[src/rtl/experiment_sequencer_pkg.sv]
// Shared types for the multi-shot experiment sequencer: FSM states, the
// timing set handed to fsm_experiment, and the per-sequence configuration.
package experiment_sequencer_pkg;

    localparam int SEQ_CNT_W = 32;

    typedef enum logic [2:0] {
        IDLE,
        LATCH,
        START,
        WAIT,
        COOLDOWN,
        FINISH,
        ABORTED
    } seq_state_t;

    // Shot timing set consumed by fsm_experiment.
    typedef struct packed {
        logic [15:0] t_settle;
        logic [15:0] t_expose;
        logic [15:0] t_readout;
    } parameters_t;

    // Sequence configuration frozen at arm time.
    typedef struct packed {
        logic [15:0]          shot_count;
        logic [SEQ_CNT_W-1:0] cooldown;
        logic [SEQ_CNT_W-1:0] watchdog;
    } seq_cfg_t;

    // 16-bit increment that sticks at all-ones.
    function automatic logic [15:0] sat_inc16(input logic [15:0] v);
        return (v == 16'hFFFF) ? v : v + 16'd1;
    endfunction

endpackage

[src/rtl/experiment_sequencer_cycle_timer.sv]
// Loadable down-counter. After a load of N on some edge, expired_o is high
// in the N-th cycle counted from that edge (N=0 behaves like N=1), so a
// state that leaves on expired_o lasts exactly max(N,1) cycles.
module cycle_timer #(
    parameter int CNT_W = 32
) (
    input  logic             clock,
    input  logic             reset,
    input  logic             load_i,
    input  logic [CNT_W-1:0] load_val_i,
    input  logic             en_i,
    output logic             expired_o
);

    logic [CNT_W-1:0] cnt_q;
    logic [CNT_W-1:0] cnt_d;

    // Load wins over counting; the count parks at zero.
    always_comb begin
        cnt_d = cnt_q;
        if (load_i) begin
            cnt_d = load_val_i;
        end else if (en_i && (cnt_q != '0)) begin
            cnt_d = cnt_q - CNT_W'(1);
        end
    end

    // Counter register.
    always_ff @(posedge clock or posedge reset) begin
        if (reset) begin
            cnt_q <= '0;
        end else begin
            cnt_q <= cnt_d;
        end
    end

    assign expired_o = (cnt_q <= CNT_W'(1));

endmodule

[src/rtl/experiment_sequencer.sv]
// Multi-shot scheduler above fsm_experiment: runs cfg_shot_count shots with
// a cooldown between them, supervises each shot with a watchdog, retries
// failed shots and reports progress/fault/abort status.
//
// Interface to fsm_experiment: exp_start is a START_LEN-cycle strobe that
// begins a shot; the responder answers with a single-cycle exp_done or
// exp_fault pulse, which is only honoured in WAIT (fault wins a tie).
// exp_reset holds fsm_experiment in reset while idle/aborted and pulses for
// one cycle on entry to COOLDOWN.
module experiment_sequencer
    import experiment_sequencer_pkg::*;
#(
    parameter int START_LEN   = 4,
    parameter int MAX_RETRIES = 2,
    parameter int CNT_W       = SEQ_CNT_W
) (
    input  logic             clock,
    input  logic             reset,
    input  logic             arm,
    input  logic             abort,
    input  logic             clear,
    input  logic [15:0]      cfg_shot_count,
    input  logic [CNT_W-1:0] cfg_cooldown,
    input  logic [CNT_W-1:0] cfg_watchdog,
    input  parameters_t      cfg_par,
    output parameters_t      exp_par,
    output logic             exp_start,
    output logic             exp_reset,
    input  logic             exp_done,
    input  logic             exp_fault,
    output logic             busy,
    output logic             seq_done,
    output logic             aborted,
    output logic             cfg_error,
    output logic [15:0]      shots_done,
    output logic [15:0]      fault_count,
    output seq_state_t       state
);

    localparam logic [7:0] MAX_R = 8'(MAX_RETRIES);

    seq_state_t  state_q, state_d;
    logic        arm_q;
    seq_cfg_t    cfg_q, cfg_d;
    parameters_t par_q, par_d;
    logic [15:0] shots_q, shots_d;
    logic [15:0] faults_q, faults_d;
    logic [7:0]  retry_q, retry_d;
    logic        exp_start_q, exp_start_d;
    logic        exp_reset_q, exp_reset_d;
    logic        busy_q, busy_d;
    logic        seq_done_q, seq_done_d;
    logic        aborted_q, aborted_d;
    logic        cfg_error_q, cfg_error_d;

    logic             arm_rise;
    logic             shot_fault;
    logic             wd_load, wd_en, wd_expired;
    logic             ph_load, ph_en, ph_expired;
    logic [CNT_W-1:0] ph_val;

    assign arm_rise   = arm & ~arm_q;
    assign shot_fault = exp_fault | (wd_expired & (cfg_q.watchdog != '0));

    // Watchdog is armed on the edge that enters START and runs through WAIT.
    assign wd_load = (state_d == START) && (state_q != START);
    assign wd_en   = (state_q == START) || (state_q == WAIT);

    // Phase timer times both the start strobe and the cooldown.
    assign ph_load = (state_d != state_q) && ((state_d == START) || (state_d == COOLDOWN));
    assign ph_val  = (state_d == START) ? CNT_W'(START_LEN) : CNT_W'(cfg_q.cooldown);
    assign ph_en   = (state_q == START) || (state_q == COOLDOWN);

    cycle_timer #(.CNT_W(CNT_W)) u_watchdog (
        .clock      (clock),
        .reset      (reset),
        .load_i     (wd_load),
        .load_val_i (CNT_W'(cfg_q.watchdog)),
        .en_i       (wd_en),
        .expired_o  (wd_expired)
    );

    cycle_timer #(.CNT_W(CNT_W)) u_phase (
        .clock      (clock),
        .reset      (reset),
        .load_i     (ph_load),
        .load_val_i (ph_val),
        .en_i       (ph_en),
        .expired_o  (ph_expired)
    );

    // Next-state, counters and registered outputs derived from the next state.
    always_comb begin
        state_d     = state_q;
        cfg_d       = cfg_q;
        par_d       = par_q;
        shots_d     = shots_q;
        faults_d    = faults_q;
        retry_d     = retry_q;
        cfg_error_d = 1'b0;

        case (state_q)
            IDLE: begin
                if (arm_rise) begin
                    if (cfg_shot_count == 16'd0) begin
                        cfg_error_d = 1'b1;
                    end else begin
                        state_d          = LATCH;
                        cfg_d.shot_count = cfg_shot_count;
                        cfg_d.cooldown   = SEQ_CNT_W'(cfg_cooldown);
                        cfg_d.watchdog   = SEQ_CNT_W'(cfg_watchdog);
                        par_d            = cfg_par;
                        shots_d          = 16'd0;
                        faults_d         = 16'd0;
                        retry_d          = 8'd0;
                    end
                end
            end
            LATCH: state_d = START;
            START: begin
                if (ph_expired) state_d = WAIT;
            end
            WAIT: begin
                if (shot_fault) begin
                    faults_d = sat_inc16(faults_q);
                    if (retry_q < MAX_R) begin
                        retry_d = retry_q + 8'd1;
                        state_d = COOLDOWN;
                    end else begin
                        state_d = ABORTED;
                    end
                end else if (exp_done) begin
                    shots_d = shots_q + 16'd1;
                    retry_d = 8'd0;
                    state_d = ((shots_q + 16'd1) == cfg_q.shot_count) ? FINISH : COOLDOWN;
                end
            end
            COOLDOWN: begin
                if (ph_expired) state_d = START;
            end
            FINISH:  state_d = IDLE;
            ABORTED: begin
                if (clear) state_d = IDLE;
            end
            default: state_d = IDLE;
        endcase

        // abort overrides anything else that happened this cycle
        if (abort && (state_q != IDLE) && (state_q != ABORTED)) begin
            state_d  = ABORTED;
            shots_d  = shots_q;
            faults_d = faults_q;
            retry_d  = retry_q;
        end

        exp_start_d = (state_d == START);
        exp_reset_d = (state_d == IDLE) || (state_d == ABORTED) ||
                      ((state_d == COOLDOWN) && (state_q != COOLDOWN));
        busy_d      = (state_d != IDLE);
        seq_done_d  = (state_d == FINISH);
        aborted_d   = (state_d == ABORTED);
    end

    // State and output registers.
    always_ff @(posedge clock or posedge reset) begin
        if (reset) begin
            state_q     <= IDLE;
            arm_q       <= 1'b0;
            cfg_q       <= '0;
            par_q       <= '0;
            shots_q     <= 16'd0;
            faults_q    <= 16'd0;
            retry_q     <= 8'd0;
            exp_start_q <= 1'b0;
            exp_reset_q <= 1'b1;
            busy_q      <= 1'b0;
            seq_done_q  <= 1'b0;
            aborted_q   <= 1'b0;
            cfg_error_q <= 1'b0;
        end else begin
            state_q     <= state_d;
            arm_q       <= arm;
            cfg_q       <= cfg_d;
            par_q       <= par_d;
            shots_q     <= shots_d;
            faults_q    <= faults_d;
            retry_q     <= retry_d;
            exp_start_q <= exp_start_d;
            exp_reset_q <= exp_reset_d;
            busy_q      <= busy_d;
            seq_done_q  <= seq_done_d;
            aborted_q   <= aborted_d;
            cfg_error_q <= cfg_error_d;
        end
    end

    assign state       = state_q;
    assign exp_par     = par_q;
    assign exp_start   = exp_start_q;
    assign exp_reset   = exp_reset_q;
    assign busy        = busy_q;
    assign seq_done    = seq_done_q;
    assign aborted     = aborted_q;
    assign cfg_error   = cfg_error_q;
    assign shots_done  = shots_q;
    assign fault_count = faults_q;

endmodule

[config.mk]
export PLATFORM = asap7
export DESIGN_NAME = experiment_sequencer
export DESIGN_NICKNAME = d
export VERILOG_FILES = /design/src/rtl/experiment_sequencer_pkg.sv /design/src/rtl/experiment_sequencer_cycle_timer.sv /design/src/rtl/experiment_sequencer.sv
export SDC_FILE = /design/constraint.sdc
export NUM_CORES = 1
export LEC_CHECK = 0
export BUFFER_PORTS_ARGS = -buffer_cell BUFx2_ASAP7_75t_R
export CORE_UTILIZATION = 53
export CORNER = TC
export DETAILED_ROUTE_END_ITERATION = 12
export PLACE_DENSITY = 0.79
export REMOVE_ABC_BUFFERS = 1
export SYNTH_ARGS = -nofsm -noshare
export SYNTH_HDL_FRONTEND = slang
export SYNTH_HIERARCHICAL = 1
export SYNTH_MINIMUM_KEEP_SIZE = 0
export SYNTH_SLANG_ARGS = --single-unit
[constraint.sdc]
# times in ps, capacitances in fF
create_clock -name clock -period 770 [get_ports clock]
set_input_delay 77 -clock clock [delete_from_list [all_inputs] [get_ports clock]]
set_output_delay 77 -clock clock [all_outputs]
set_load 1 [all_outputs]
# Word-level counts from Yosys, hierarchy flattened
# Cells that the tools add are included.
[totals] reg_bits=242 latchBits=0 ram_bits=0 mem_bits_ro=0 input_bits=135 out_inout_bits=89 elab_cells=116 mem_count=0
[op_classes] n_addsub=5 mul=0 div=0 order_cmp=3 n_eq_ne=23 n_shift=0 muxes=33 n_bitwise=6 n_reduce_logical=27
[op_table] operator="32-bit 2-to-1 mux" n=5
[op_table] operator="16-bit 2-to-1 mux" n=6
[op_table] operator="32-bit nonzero test" n=3
[op_table] operator="32-bit by 1-bit less-or-equal comparator with 1-bit output, second input constant" n=2
[op_table] operator="16-bit case mux with 2 select lines" n=2
[op_table] operator="32-bit by 1-bit subtractor with 32-bit output, second input constant" n=2
[op_table] operator="8-bit 2-to-1 mux" n=5
[op_table] operator="16-bit by 1-bit adder with 16-bit output, second input constant" n=2
[op_table] operator="3-bit 2-to-1 mux" n=8
[op_table] operator="3-bit case mux with 6 select lines" n=1
[op_table] operator="6-bit AND reduction" n=3
[op_table] operator="16-bit == test" n=1
[op_table] operator="16-bit == test, second input constant" n=1
[op_table] operator="16-bit zero test" n=1
[op_table] operator="8-bit case mux with 2 select lines" n=1
[op_table] operator="3-bit == test, second input constant" n=5
[op_table] operator="2-bit != test, second input constant" n=6
[op_table] operator="3-bit by 2-bit == test with 1-bit output, second input constant" n=3
[op_table] operator="3-bit != test, second input constant" n=3
[op_table] operator="8-bit by 1-bit adder with 8-bit output, second input constant" n=1
[op_table] operator="8-bit by 2-bit < comparator with 1-bit output, second input constant" n=1
[op_table] operator="1-bit logical AND" n=7
[op_table] operator="3-bit zero test" n=2
[op_table] operator="3-bit by 2-bit != test with 1-bit output, second input constant" n=2
[op_table] operator="other kinds (11)" n=24

# Longest topological paths before layout
# Gate-level depths: netlist (run 1).
[depth] ltp_word=11 depth_mapped=19 depth_no_buf=17

# By module
# Netlist (run 1), hierarchy kept.
[modules_own_cells] module="experiment_sequencer" n_inst=1 cells_each=923 area_per_inst_um2=135.434 seq_area_each_um2=67.476
[modules_own_cells] module="cycle_timer" n_inst=2 cells_each=286 area_per_inst_um2=37.718 seq_area_each_um2=12.131

# Worst setup path after synthesis (run 1)
# No wires, ideal clock.
[synth_path] kind="reg2reg" from="register u_phase.cnt_q[22]" to="register u_phase.cnt_q[0]" arrival_ps=597.4 t_required_ps=741.4 setup_slack_ps=144.0 path_stages_with_launch=19 n_path_buf=4 period_less_slack_ps=626.0 path_cell_list="DFFASRHQNx1 -> AND4x2 -> AND2x2 -> AND3x1 -> AND5x1 -> NAND2x1 -> AO32x1 -> AO21x1 -> OR3x1 -> BUFx3 -> XNOR2x2 -> AO21x1 -> OA221x2 -> INVx1 -> BUFx2 -> BUFx2 -> BUFx2 -> OAI21x1 -> OAI22x1"
[synth_via] elab_chain_cells=8 elab_cells_between_ends=15 cone_classes="order compare (1); eq/ne (3); mux (6); reduce/logical (5)"
[synth_lines] element="from (decl)" line="experiment_sequencer_cycle_timer.sv:15" text="logic [CNT_W-1:0] cnt_q;"
[synth_lines] element="from (signal assigned)" line="experiment_sequencer_cycle_timer.sv:33" text="cnt_q <= cnt_d;"
[synth_lines] element="32-bit by 1-bit less-or-equal comparator with 1-bit output *" line="experiment_sequencer_cycle_timer.sv:37" text="assign expired_o = (cnt_q <= CNT_W'(1));"
[synth_lines] element="net ph_expired" line="experiment_sequencer.sv:59" text="logic ph_load, ph_en, ph_expired;"
[synth_lines] element="3-bit 2-to-1 mux (on tied branches)" line="experiment_sequencer.sv:139, experiment_sequencer.sv:121"
[synth_lines] element="3-bit case mux with 6 select lines *" line="experiment_sequencer.sv:102" text="case (state_q)"
[synth_lines] element="3-bit 2-to-1 mux *" line="experiment_sequencer.sv:149" text="if (abort && (state_q != IDLE) && (state_q != ABORTED)) begin"
[synth_lines] element="net state_d[2]" line="experiment_sequencer.sv:42" text="seq_state_t state_q, state_d;"
[synth_lines] element="3-bit by 2-bit == test with 1-bit output / 3-bit == test (equally long branches)" line="experiment_sequencer.sv:70" text="assign ph_load = (state_d != state_q) && ((state_d == START) || (state_d == COOLDOWN));"
[synth_lines] element="1-bit logical OR" line="experiment_sequencer.sv:70"
[synth_lines] element="1-bit logical AND *" line="experiment_sequencer.sv:70"
[synth_lines] element="net ph_load" line="experiment_sequencer.sv:59"
[synth_lines] element="32-bit 2-to-1 mux / 2-bit nonzero test (equally long branches)"
# Mark *: on every way through the listed nets, which the timed path passes. The rest lies on a longest branch.
# A chain may end at the register's enable or synchronous reset.

# Worst setup path after layout (run 1)
[layout_path] from="register u_phase.cnt_q[8]" to="register u_phase.cnt_q[20]"
[layout_via] elab_chain_cells=8 elab_cells_between_ends=17 cone_classes="add/sub (1); order compare (1); eq/ne (3); mux (7); reduce/logical (5)"
[layout_lines] element="32-bit by 1-bit less-or-equal comparator with 1-bit output *" line="experiment_sequencer_cycle_timer.sv:37"
[layout_lines] element="net ph_expired" line="experiment_sequencer.sv:59"
[layout_lines] element="3-bit 2-to-1 mux (on tied branches)" line="experiment_sequencer.sv:139, experiment_sequencer.sv:121"
[layout_lines] element="3-bit case mux with 6 select lines *" line="experiment_sequencer.sv:102"
[layout_lines] element="3-bit 2-to-1 mux *" line="experiment_sequencer.sv:149"
[layout_lines] element="3-bit by 2-bit == test with 1-bit output / 3-bit == test (equally long branches)" line="experiment_sequencer.sv:70"
[layout_lines] element="1-bit logical OR" line="experiment_sequencer.sv:70"
[layout_lines] element="1-bit logical AND *" line="experiment_sequencer.sv:70"
[layout_lines] element="net ph_load" line="experiment_sequencer.sv:59"
[layout_lines] element="32-bit 2-to-1 mux / 2-bit nonzero test (equally long branches)"
# Mark *: on every way through the listed nets, which the timed path passes. The rest lies on a longest branch. The select of a mux whose other input is x is not followed.

==> metrics.md, run 1 <==
| Metric | Value |
|---|---|
| # placed instances | `2,024` |
| Worst setup path class | `flop to flop` |
| Max incr delay on CP | `86 ps` |
| Post-placement setup slack | `75.4 ps` |
| Final #Nets | `2,180` |
| WL per Instance | `2.29 um` |
| Slowest CP cell | `DFFASRHQNx1` |
| GR Overflow Total | `0` |
| CTS Buffer Depth | `3` |
| Die H | `21.9 um` |
| Global-route wire length before repair | `7880 um` |
| Core area | `392 sq um` |
| Pin count of the biggest net entering global routing | `186` |
| Setup repair bufs after CTS | `0` |
| Iteration count of the initial detailed-routing pass | `4` |
| Hold Slack | `11.2 ps` |
| WP data arrival | `800 ps` |
| Clk pin slew, worst setup/hold paths | `17 ps` |
| Die Wd | `21.9 um` |
| First DRT Iteration DRCs | `437` |
| WP data required | `870 ps` |
| Final Critical Period | `700 ps` |
| Finished Layout Cells | `2,214` |
| Critical Path Fanout Max | `12` |
| Area Overhead vs Synth | `20.9%` |
| M4 wire len | `765 um` |
| Worst-margin pin slew | `237 ps` |
| Synth unique cells | `47` |
| Post-synth top flop | `DFFASRHQNx1` |
| CP Cell Sequence | `AND4x1 > AND2x4 > AND3x1 > AND5x1 > NAND2x1 > AO32x1 > AO21x1 > OR3x1 > XNOR2x2 > AO21x1 > OA221x2 > INVx1 > NAND2x1 > OR4x1 > OR4x1 > OA211x2` |
| Drt drc | `0` |
| Final Max Tran Viols | `0` |
| Antenna Cells | `0` |
| Peak supply drop | `3450 uV` |
| M3 WL post-DR | `2410 um` |
| Syn Area/Cell | `0.141 sq um` |
| #FFs+latches synth | `242` |
| CTS Buf Count | `30` |
| I/O Buffers | `223` |
| HPWL Detailed | `3410 um` |
| CP endpoint kind | `flop` |
| Outcome | `completed` |
| Register area share after synthesis | `43.5%` |
| TritonCTS clock tree | `built` |
| Clk_skew | `9.08 ps` |
| Routed vias | `16,830` |
| Setup violators final | `0` |
| Worst min-delay path class | `input pin to flop` |
| Vias in the first global route | `15,234` |
| Post-synthesis async set-or-reset flop share | `100%` |
| DP Area | `236 sq um` |
| Synth warnings | `34` |
| Final hold vios | `0` |
| Most common cell after layout, fill and taps aside | `BUFx2` |
| # clock sinks | `242` |
| Startpoint types | `flop` |
| Leak Pwr | `0.175 uW` |
| Vias per inst | `7.60` |
| Root Driver | `BUFx4` |
| Tot GR Track Use | `12.3%` |
| Max-slew headroom | `25.8%` |
| Placer Congestion | `0.587` |
| FP Rows | `73` |
| Die area | `482 sq um` |
| Total I/O pin count | `224` |
| PwrDens | `8650 nW/um^2` |
| DRT M2 WL | `1710 um` |
| RSZ-0062 raised after global routing | `no` |
| H-tree depth | `1` |
| Share of cells above drive strength 1 | `37.7%` |
| Post-route ant nets | `0` |
| Synth Instances | `1,495` |
| Final period util | `90.9%` |
| Most frequent cells in the layout | `BUFx2, DFFASRHQNx1, TIEHIx1` |
| Initial Util | `53.8%` |
| Skew-Pair Late Insertion Delay | `105 ps` |
| Max-cap viol count | `0` |
| Worst setup margin | `69.8 ps` |
| Tot Pwr | `2200 uW` |
| Final Instance Area | `255 sq um` |
| DRT Wirelength | `5060 um` |
| Mapped Area | `211 sq um` |
| FMAX | `1.43 GHz` |
[area by class of cell]
cell class / instances / area (sq um)
fill: 1897 / 137
multi-input combinational: 963 / 103
sequential: 242 / 91.7
timing repair buffer: 369 / 28.5
tie: 242 / 10.6
inverter: 197 / 8.68
clock buffer: 54 / 8.19
tap: 146 / 4.26
clock inverter: 1 / 0.0729
[power by group]
| part | switching [uW] | total, uW | internal, uW |
|---|---|---|---|
| clock network | 137 | 335 | 198 |
| logic | 526 | 1100 | 574 |
| registers | 164 | 769 | 606 |
[what timing repair did]
item / in CTS / in global routing
resized for setup: 0 / 0
endpoints found under the hold margin: 129 / 3
endpoints found under the setup margin: 0 / 0
hold buffers: 130 / 2
[sequential cells by signal (all words and copies together) (netlist names)]
register,cells
state,3
shots_done,16
busy,1
exp_reset,1
seq_done,1
fault_count,16
cfg_q,80
u_watchdog/cnt_q,32
u_phase/cnt_q,32
retry_q,8
aborted,1
exp_start,1
exp_par,48
cfg_error,1
arm_q,1
[stage by stage]
| stage | TNS [ps] | utilization (%) |
|---|---|---|
| finish | 0 | 65.1 |
| global route | 0 | 65.1 |
| CTS | 0 | 64.7 |
| detailed placement | 0 | 60.2 |
| global placement | 0 | 60.2 |
| floorplan | -77518 | - |
[cell usage after synthesis, types with 4 or more instances]
master / number / area share (%)
OAI21x1: 19 / 1.1
AO221x1: 11 / 0.76
OR3x1: 46 / 1.9
OA21x2: 148 / 7.2
NAND3x1: 7 / 0.53
OR2x2: 13 / 0.54
AND2x4: 4 / 0.28
AND3x1: 70 / 2.9
AO31x2: 12 / 1.3
AND2x2: 51 / 2.1
AND5x1: 26 / 1.4
AO21x1: 133 / 5.5
OA22x2: 8 / 0.55
BUFx3: 11 / 0.46
XNOR2x2: 25 / 1.9
NOR2x2: 31 / 2.1
AO222x2: 4 / 0.33
OA31x2: 6 / 0.62
NAND2x1: 112 / 4.6
AND4x1: 56 / 2.7
DFFASRHQNx1: 242 / 44
BUFx2: 73 / 2.5
AOI211x1: 15 / 1.2
OR4x1: 36 / 1.7
AOI21x1: 5 / 0.28
NOR2x1: 33 / 1.4
OR5x1: 12 / 0.66
OA211x2: 32 / 1.8
AND4x2: 9 / 0.50
INVx1: 196 / 4.1
AO32x1: 16 / 0.89
[per-layer routing]
| metal | share of wire, % | GRT usage (%) | vias up |
|---|---|---|---|
| M1 | - | - | 6094 |
| M2 | 34 | 29.4 | 9078 |
| M3 | 48 | 24.1 | 1457 |
| M4 | 15 | 4.52 | 193 |
| M5 | 3.6 | 2.69 | 6 |
| M6 | 0 | 0 | 2 |
| M7 | 0 | 0 | - |
[worst max-delay path: cells and delay by family (launching register included)]
kind	cells	cell delay (ps)
AO/OA/AOI/OAI	5	157
XOR/XNOR	1	34
buffers and inverters	1	47
flip-flops	1	86
AND/OR/NAND/NOR	9	364
[final timing paths]
check	from	end	slack [ps]	depth (start not counted)
worst max-delay path	u_phase/cnt_q[8]	u_phase/cnt_q[20]	70	16
worst min-delay path	cfg_watchdog[24]	cfg_q[24]	11	3
worst max register to register	u_phase/cnt_q[8]	u_phase/cnt_q[20]	70	16
worst min register to register	retry_q[3]	retry_q[3]	59	1
max in group asynchronous	reset	exp_par[46]	567	7
min in group asynchronous	reset	fault_count[15]	14	4
[kinds of logic after synthesis]
group | Yosys count | synth area share (%)
buffers and inverters | 287 | 7.65
DFF | 242 | 43.5
and+or+nand+nor | 513 | 24.0
xor gates and xnor gates | 28 | 2.14
other | 3 | 0.0622
AOI/OAI and AO/OA | 422 | 22.6
(Power assumes the default switching activity.)
==> run 2, diff against run 1 <==
PLACE_DENSITY = default   (was 0.79)
PLACE_DENSITY_LB_ADDON = 0.05   (was default)
==> run 2 against run 1 <==
Critical endpoint is now u_phase/cnt_q[27]. Critical path depth is 1 higher. Count of clock-buffer cells in the layout is 1 lower. Setup slack better by 20 ps. Flip-flop and latch count stayed put. Critical path type unchanged. Fmax is 2.9% higher. Routed wire length hardly changed. Clock skew is 0.65 ps higher. Total power is 0.77% higher. Utilization is 0.57 points higher. Die area stayed put.
==> metrics.md, run 2 (same netlist as run 1, synthesis figures left out) <==
| Metric | Value |
|---|---|
| Outcome | `completed` |
| Vias per inst | `7.41` |
| Post-CTS Resized | `0` |
| Drt drc | `0` |
| Share of cells above drive strength 1 | `38.8%` |
| GR Overflow Total | `0` |
| Final Max Tran Viols | `0` |
| Skew-Pair Late Insertion Delay | `106 ps` |
| PwrDens | `8640 nW/um^2` |
| Core area | `392 sq um` |
| Hold Buf Count CTS | `130` |
| WL per Instance | `2.25 um` |
| Biggest register | `cfg_q` |
| Number of flip-flops in the largest register | `80` |
| Max-slew headroom | `18.0%` |
| Vias in the first global route | `15,032` |
| Antenna Cells | `0` |
| Final #Nets | `2,216` |
| Iteration count of the initial detailed-routing pass | `4` |
| Pin count of the biggest net entering global routing | `186` |
| Post-route ant nets | `0` |
| Total I/O pin count | `224` |
| H-tree depth | `1` |
| Most common cell after layout, fill and taps aside | `BUFx2` |
| Worst min-delay path class | `input pin to async pin` |
| RSZ-0062 raised after global routing | `no` |
| Die Wd | `21.9 um` |
| WP data arrival | `777 ps` |
| Placer Congestion | `0.602` |
| Startpoint types | `flop` |
| Clk_skew | `9.73 ps` |
| Peak supply drop | `3810 uV` |
| Leak Pwr | `0.176 uW` |
| I/O Buffers | `223` |
| Die H | `21.9 um` |
| CTS Buf Count | `30` |
| Setup violators final | `0` |
| Final period util | `88.4%` |
| Area Overhead vs Synth | `21.9%` |
| Tot GR Track Use | `12.3%` |
| FMAX | `1.47 GHz` |
| TritonCTS clock tree | `built` |
| Reg2Reg Depth | `17` |
| Routed vias | `16,687` |
| CP endpoint kind | `flop` |
| Setup repair bufs after CTS | `0` |
| DRT Wirelength | `5070 um` |
| Critical Path Fanout Max | `39` |
| Max-cap viol count | `0` |
| HPWL Detailed | `3490 um` |
| Most frequent cells in the layout | `BUFx2, DFFASRHQNx1, TIEHIx1` |
| Final hold vios | `0` |
| Fin Setup TNS | `0 ps` |
| Global-route wire length before repair | `7840 um` |
| # clock sinks | `242` |
| FP Rows | `73` |
| Clk pin slew, worst setup/hold paths | `17 ps` |
| WP data required | `867 ps` |
| Final Critical Period | `681 ps` |
| Initial Util | `53.8%` |
| Worst-margin pin slew | `262 ps` |
| First DRT Iteration DRCs | `377` |
| CTS Buffer Depth | `3` |
| Root Driver | `BUFx4` |
| Tot Pwr | `2220 uW` |
| Die area | `482 sq um` |
| Worst setup path class | `flop to flop` |
## run 2: power breakdown
part / switching [uW] / internal (uW) / total, uW / leakage, uW
Clock: 139 / 216 / 355 / 0.0121
Sequential: 163 / 606 / 769 / 0.0427
Combinational: 522 / 575 / 1100 / 0.121
## run 2: final timing paths
kind | from | end | slack (ps)
min reg2reg | retry_q[3] | retry_q[3] | 59
max | u_phase/cnt_q[8] | u_phase/cnt_q[27] | 89
min | reset | state[2] | 10
min in group clock | cfg_watchdog[25] | cfg_q[25] | 11
max reg2reg | u_phase/cnt_q[8] | u_phase/cnt_q[27] | 89
max in group asynchronous | reset | exp_par[22] | 587
## run 2: final cells by class
class | instances | area [sq um]
timing repair buffer | 405 | 30.1
clock buffer | 53 | 8.68
tap | 146 | 4.26
tie | 242 | 10.6
multi-input combinational | 963 | 103
sequential | 242 | 91.7
inverter | 197 | 8.68
fill | 2074 | 135
clock inverter | 3 | 0.233
## run 2: stage by stage
stage	instances	area (sq um)	hold WS (ps)	util [%]	worst slack, ps
after global routing	2251	257	-0.249	65.6	84.8
after detailed placement	2027	236	58.5	60.2	113
after floorplan	1644	214	56.6	-	-479
final	2251	257	9.74	65.6	89.3
after CTS	2213	254	3.29	64.9	105
after global placement	2027	236	58.4	60.2	124
## run 2: routing by layer
metal  routed length [um]  track usage (%)  up-vias
M7                      0                0        -
M3                   2340             23.3     1143
M5                    172             2.54        0
M4                    641             4.04      154
M6                      0                0        0
M1                      -                -     6168
M2                   1910             30.7     9222
## run 2: critical path, stage by stage, from the launching register on
cell	delay [ps]
DFFASRHQNx1	86
AND4x1	58
AND2x4	32
AND3x1	29
AND5x1	51
NAND2x1	11
AO32x1	30
AO21x1	24
OR3x1	52
XNOR2x2	35
AO21x1	24
OA221x2	39
INVx1	16
BUFx6f	29
AND2x2	46
AO22x1	31
AOI21x1	10
OA211x2	36
==> run 3, diff against run 2 <==
ABC_AREA = 1   (was default)
CORE_UTILIZATION = 54   (was 53)
==> run 3 against run 2 <==
Synthesized area grew 7.1%. Critical path type unchanged. Sequential share of layout area fell by 1.8 points. Via count decreased by 3.6%. Routed wire length fell by 8.3%. Clock power shrank 4%. Global-route usage is 1.1 points lower. Critical endpoint is now u_phase/cnt_q[2]. Critical path depth rose by 2. Register-to-register slack got worse by 7 ps. Non-clock buffer count is 37 lower.
==> metrics.md, run 3 <==
| Metric | Value |
|---|---|
| Post-synth top area share | `40.6%` |
| Core area | `413 sq um` |
| Pin count of the biggest net entering global routing | `106` |
| Global-route wire length before repair | `7520 um` |
| Final Max Tran Viols | `0` |
| Post-CTS Resized | `0` |
| FMAX | `1.45 GHz` |
| Setup repair bufs after CTS | `0` |
| Iteration count of the initial detailed-routing pass | `4` |
| CP endpoint kind | `flop` |
| H-tree depth | `2` |
| Post-placement setup slack | `93.5 ps` |
| HPWL Detailed | `3430 um` |
| Pint | `1320 uW` |
| FP Rows | `75` |
| WP data required | `854 ps` |
| WL per Instance | `1.89 um` |
| Vias per inst | `6.55` |
| Syn Area/Cell | `0.132 sq um` |
| Synth Instances | `1,709` |
| Peak supply drop | `3480 uV` |
| Sw power | `980 uW` |
| Hold Buf Count CTS | `119` |
| Startpoint types | `flop` |
| Routed vias | `16,086` |
| Post-synthesis async set-or-reset flop share | `100%` |
| Mapped Area | `226 sq um` |
| Placer Congestion | `0.579` |
| Fin Setup TNS | `0 ps` |
| Seq pwr share | `33.4%` |
| Post-synth top cells | `NOR2x1, DFFASRHQNx1, INVx1` |
| Worst min-delay path class | `input pin to flop` |
| Synth area leader | `DFFASRHQNx1` |
| Die H | `22.5 um` |
| Outcome | `completed` |
| R2r setup slk | `83 ps` |
| Max incr delay on CP | `99 ps` |
| WP data arrival | `772 ps` |
| Initial Util | `54.7%` |
| Hold Crit Start | `cfg_watchdog[16]` |
| Comb power frac | `51.7%` |
| Skew-Pair Late Insertion Delay | `97 ps` |
| Final Critical Period | `687 ps` |
| Number of flip-flops in the largest register | `80` |
| Final period util | `89.3%` |
| I/O Buffers | `223` |
| Worst-margin pin slew | `295 ps` |
| Die area | `504 sq um` |
| RSZ-0062 raised after global routing | `no` |
| # clock sinks | `242` |
| Crit Reg-Reg Startpoint | `shots_done[0]` |
| Tot Pwr | `2300 uW` |
| Sw frac | `42.6%` |
| Setup violators final | `0` |
| Finished Layout Cells | `2,457` |
| Hold Slack | `17.7 ps` |
| CP bufs+invs | `3` |
| Max-slew headroom | `7.79%` |
| # placed instances | `2,271` |
| Critical Path Fanout Max | `17` |
| CP startpoint | `shots_done[0]` |
| Most frequent cells in the layout | `BUFx2, NOR2x1, DFFASRHQNx1, TIEHIx1, INVx1` |
| Clk_skew | `7.21 ps` |
| PwrDens | `8510 nW/um^2` |
| Tot GR Track Use | `11.2%` |
| Final #Nets | `2,422` |
| Synth area leaders | `DFFASRHQNx1, NOR2x1, NAND2x1, AO21x1, OAI21x1` |
| Most common cell after layout, fill and taps aside | `BUFx2` |
| Antenna Cells | `0` |
| Cell family with most CP delay | `simple AND/OR/NAND/NOR gates` |
| Clk pin slew, worst setup/hold paths | `15 ps` |
| Die Wd | `22.5 um` |
| Synth warnings | `34` |
| Post-synth top flop | `DFFASRHQNx1` |
| Drt drc | `0` |
| Fill cells | `2,294` |
| Cell with the most instances after synthesis | `NOR2x1` |
| Total I/O pin count | `224` |
| Crit-path most repeated cell | `OAI21x1` |
| Slowest CP cell | `OAI21x1` |
| Worst setup margin | `82.6 ps` |
| GR Overflow Total | `0` |
| #FFs+latches synth | `242` |
| Root Driver | `BUFx4` |
| Register area share after synthesis | `40.6%` |
| Vias in the first global route | `15,331` |
| Leak Pwr | `0.181 uW` |
| DRT Wirelength | `4650 um` |
| Worst setup path class | `flop to flop` |
| Post-route ant nets | `0` |
| CTS Buffer Depth | `3` |
| Synth unique cells | `37` |
| Area Overhead vs Synth | `19.8%` |
| Share of cells above drive strength 1 | `28.1%` |
| Clock power share | `14.9%` |
| Final hold vios | `0` |
| CP Cell Sequence | `NOR2x2 > NAND2x2 > NOR2x2 > NAND2x2 > INVx3 > OAI21x1 > INVx2 > NOR2x1 > NAND2x1 > NOR3x1 > AOI21x1 > OAI21x1 > NOR2x2 > NOR2x1 > AOI21x1 > INVx1 > OAI21x1 > NAND2x1 > OAI21x1` |
| Max-cap viol count | `0` |
| Biggest register | `cfg_q` |
| First DRT Iteration DRCs | `272` |
| CTS Buf Count | `34` |
| TritonCTS clock tree | `built` |
## run 3: changes by cell type after synthesis, moves of 28 or more
| cell | change |
|---|---|
| OAI21x1 | +78 |
| NOR2x1 | +307 |
| OA211x2 | -31 |
| AND3x1 | -53 |
| INVx1 | +31 |
| AOI21x1 | +60 |
| XOR2x2 | +45 |
| OA21x2 | -125 |
| OR4x1 | -28 |
| NAND2x1 | +61 |
| AND4x1 | -43 |
## run 3: logic make-up after synthesis
| family | count (synthesis) | share of synthesized area [%] |
|---|---|---|
| compound gates | 355 | 16.3 |
| xor+xnor | 53 | 3.76 |
| buf+inv | 300 | 7.17 |
| flops | 242 | 40.6 |
| other cells | 3 | 0.0581 |
| simple gates | 756 | 32.1 |
## run 3: path summary, 6_finish.rpt
kind	endpoint	depth (start not counted)
max	u_phase/cnt_q[2]	19
min	cfg_q[16]	3
max reg2reg	u_phase/cnt_q[2]	19
min reg2reg	shots_done[15]	1
max in group asynchronous	exp_par[23]	3
min in group asynchronous	u_phase/cnt_q[3]	3
## run 3: worst reg2reg max path, delay by kind of cell, from the launching register on
kind | cells | stage delay (ps)
buffers and inverters | 3 | 80
AND/OR/NAND/NOR | 10 | 304
AO/OA/AOI/OAI | 6 | 194
flip-flops | 1 | 98
## run 3: final cells by class
type	instances	area [sq um]	share of cell area [%]
tie	242	10.6	3.91
sequential	242	91.7	33.9
inverter	235	10.5	3.87
clock buffer	55	8.43	3.11
clock inverter	1	0.0729	0.0269
multi-input combinational	1164	118	43.5
tap	150	4.37	1.62
timing repair buffer	368	27.1	10.0
## run 3: layer usage
metal  vias up  global-route usage (%)  wire (um)
M5           0                    2.55        142
M2        8818                    26.9       1830
M1        6262                       -          -
M6           0                       0          0
M7           -                       0          0
M4         164                    3.54        468
M3         842                    22.2       2210
## run 3: power groups by stage
stage          logic, uW  registers (uW)  clock network (uW)
5_1_grt             1260             782                 359
3_5_place_dp        1180             774                   0
6_report            1190             769                 342
2_1_floorplan       1040             750                   0
3_3_place_gp        1170             775                   0
4_1_cts             1190             769                 345
## run 3: per-stage QoR
stage          area [sq um]  util [%]
6_report                271      65.5
5_1_grt                 271      65.5
4_1_cts                 270      65.3
3_5_place_dp            253      61.1
3_3_place_gp            253      61.1
2_1_floorplan           231         -
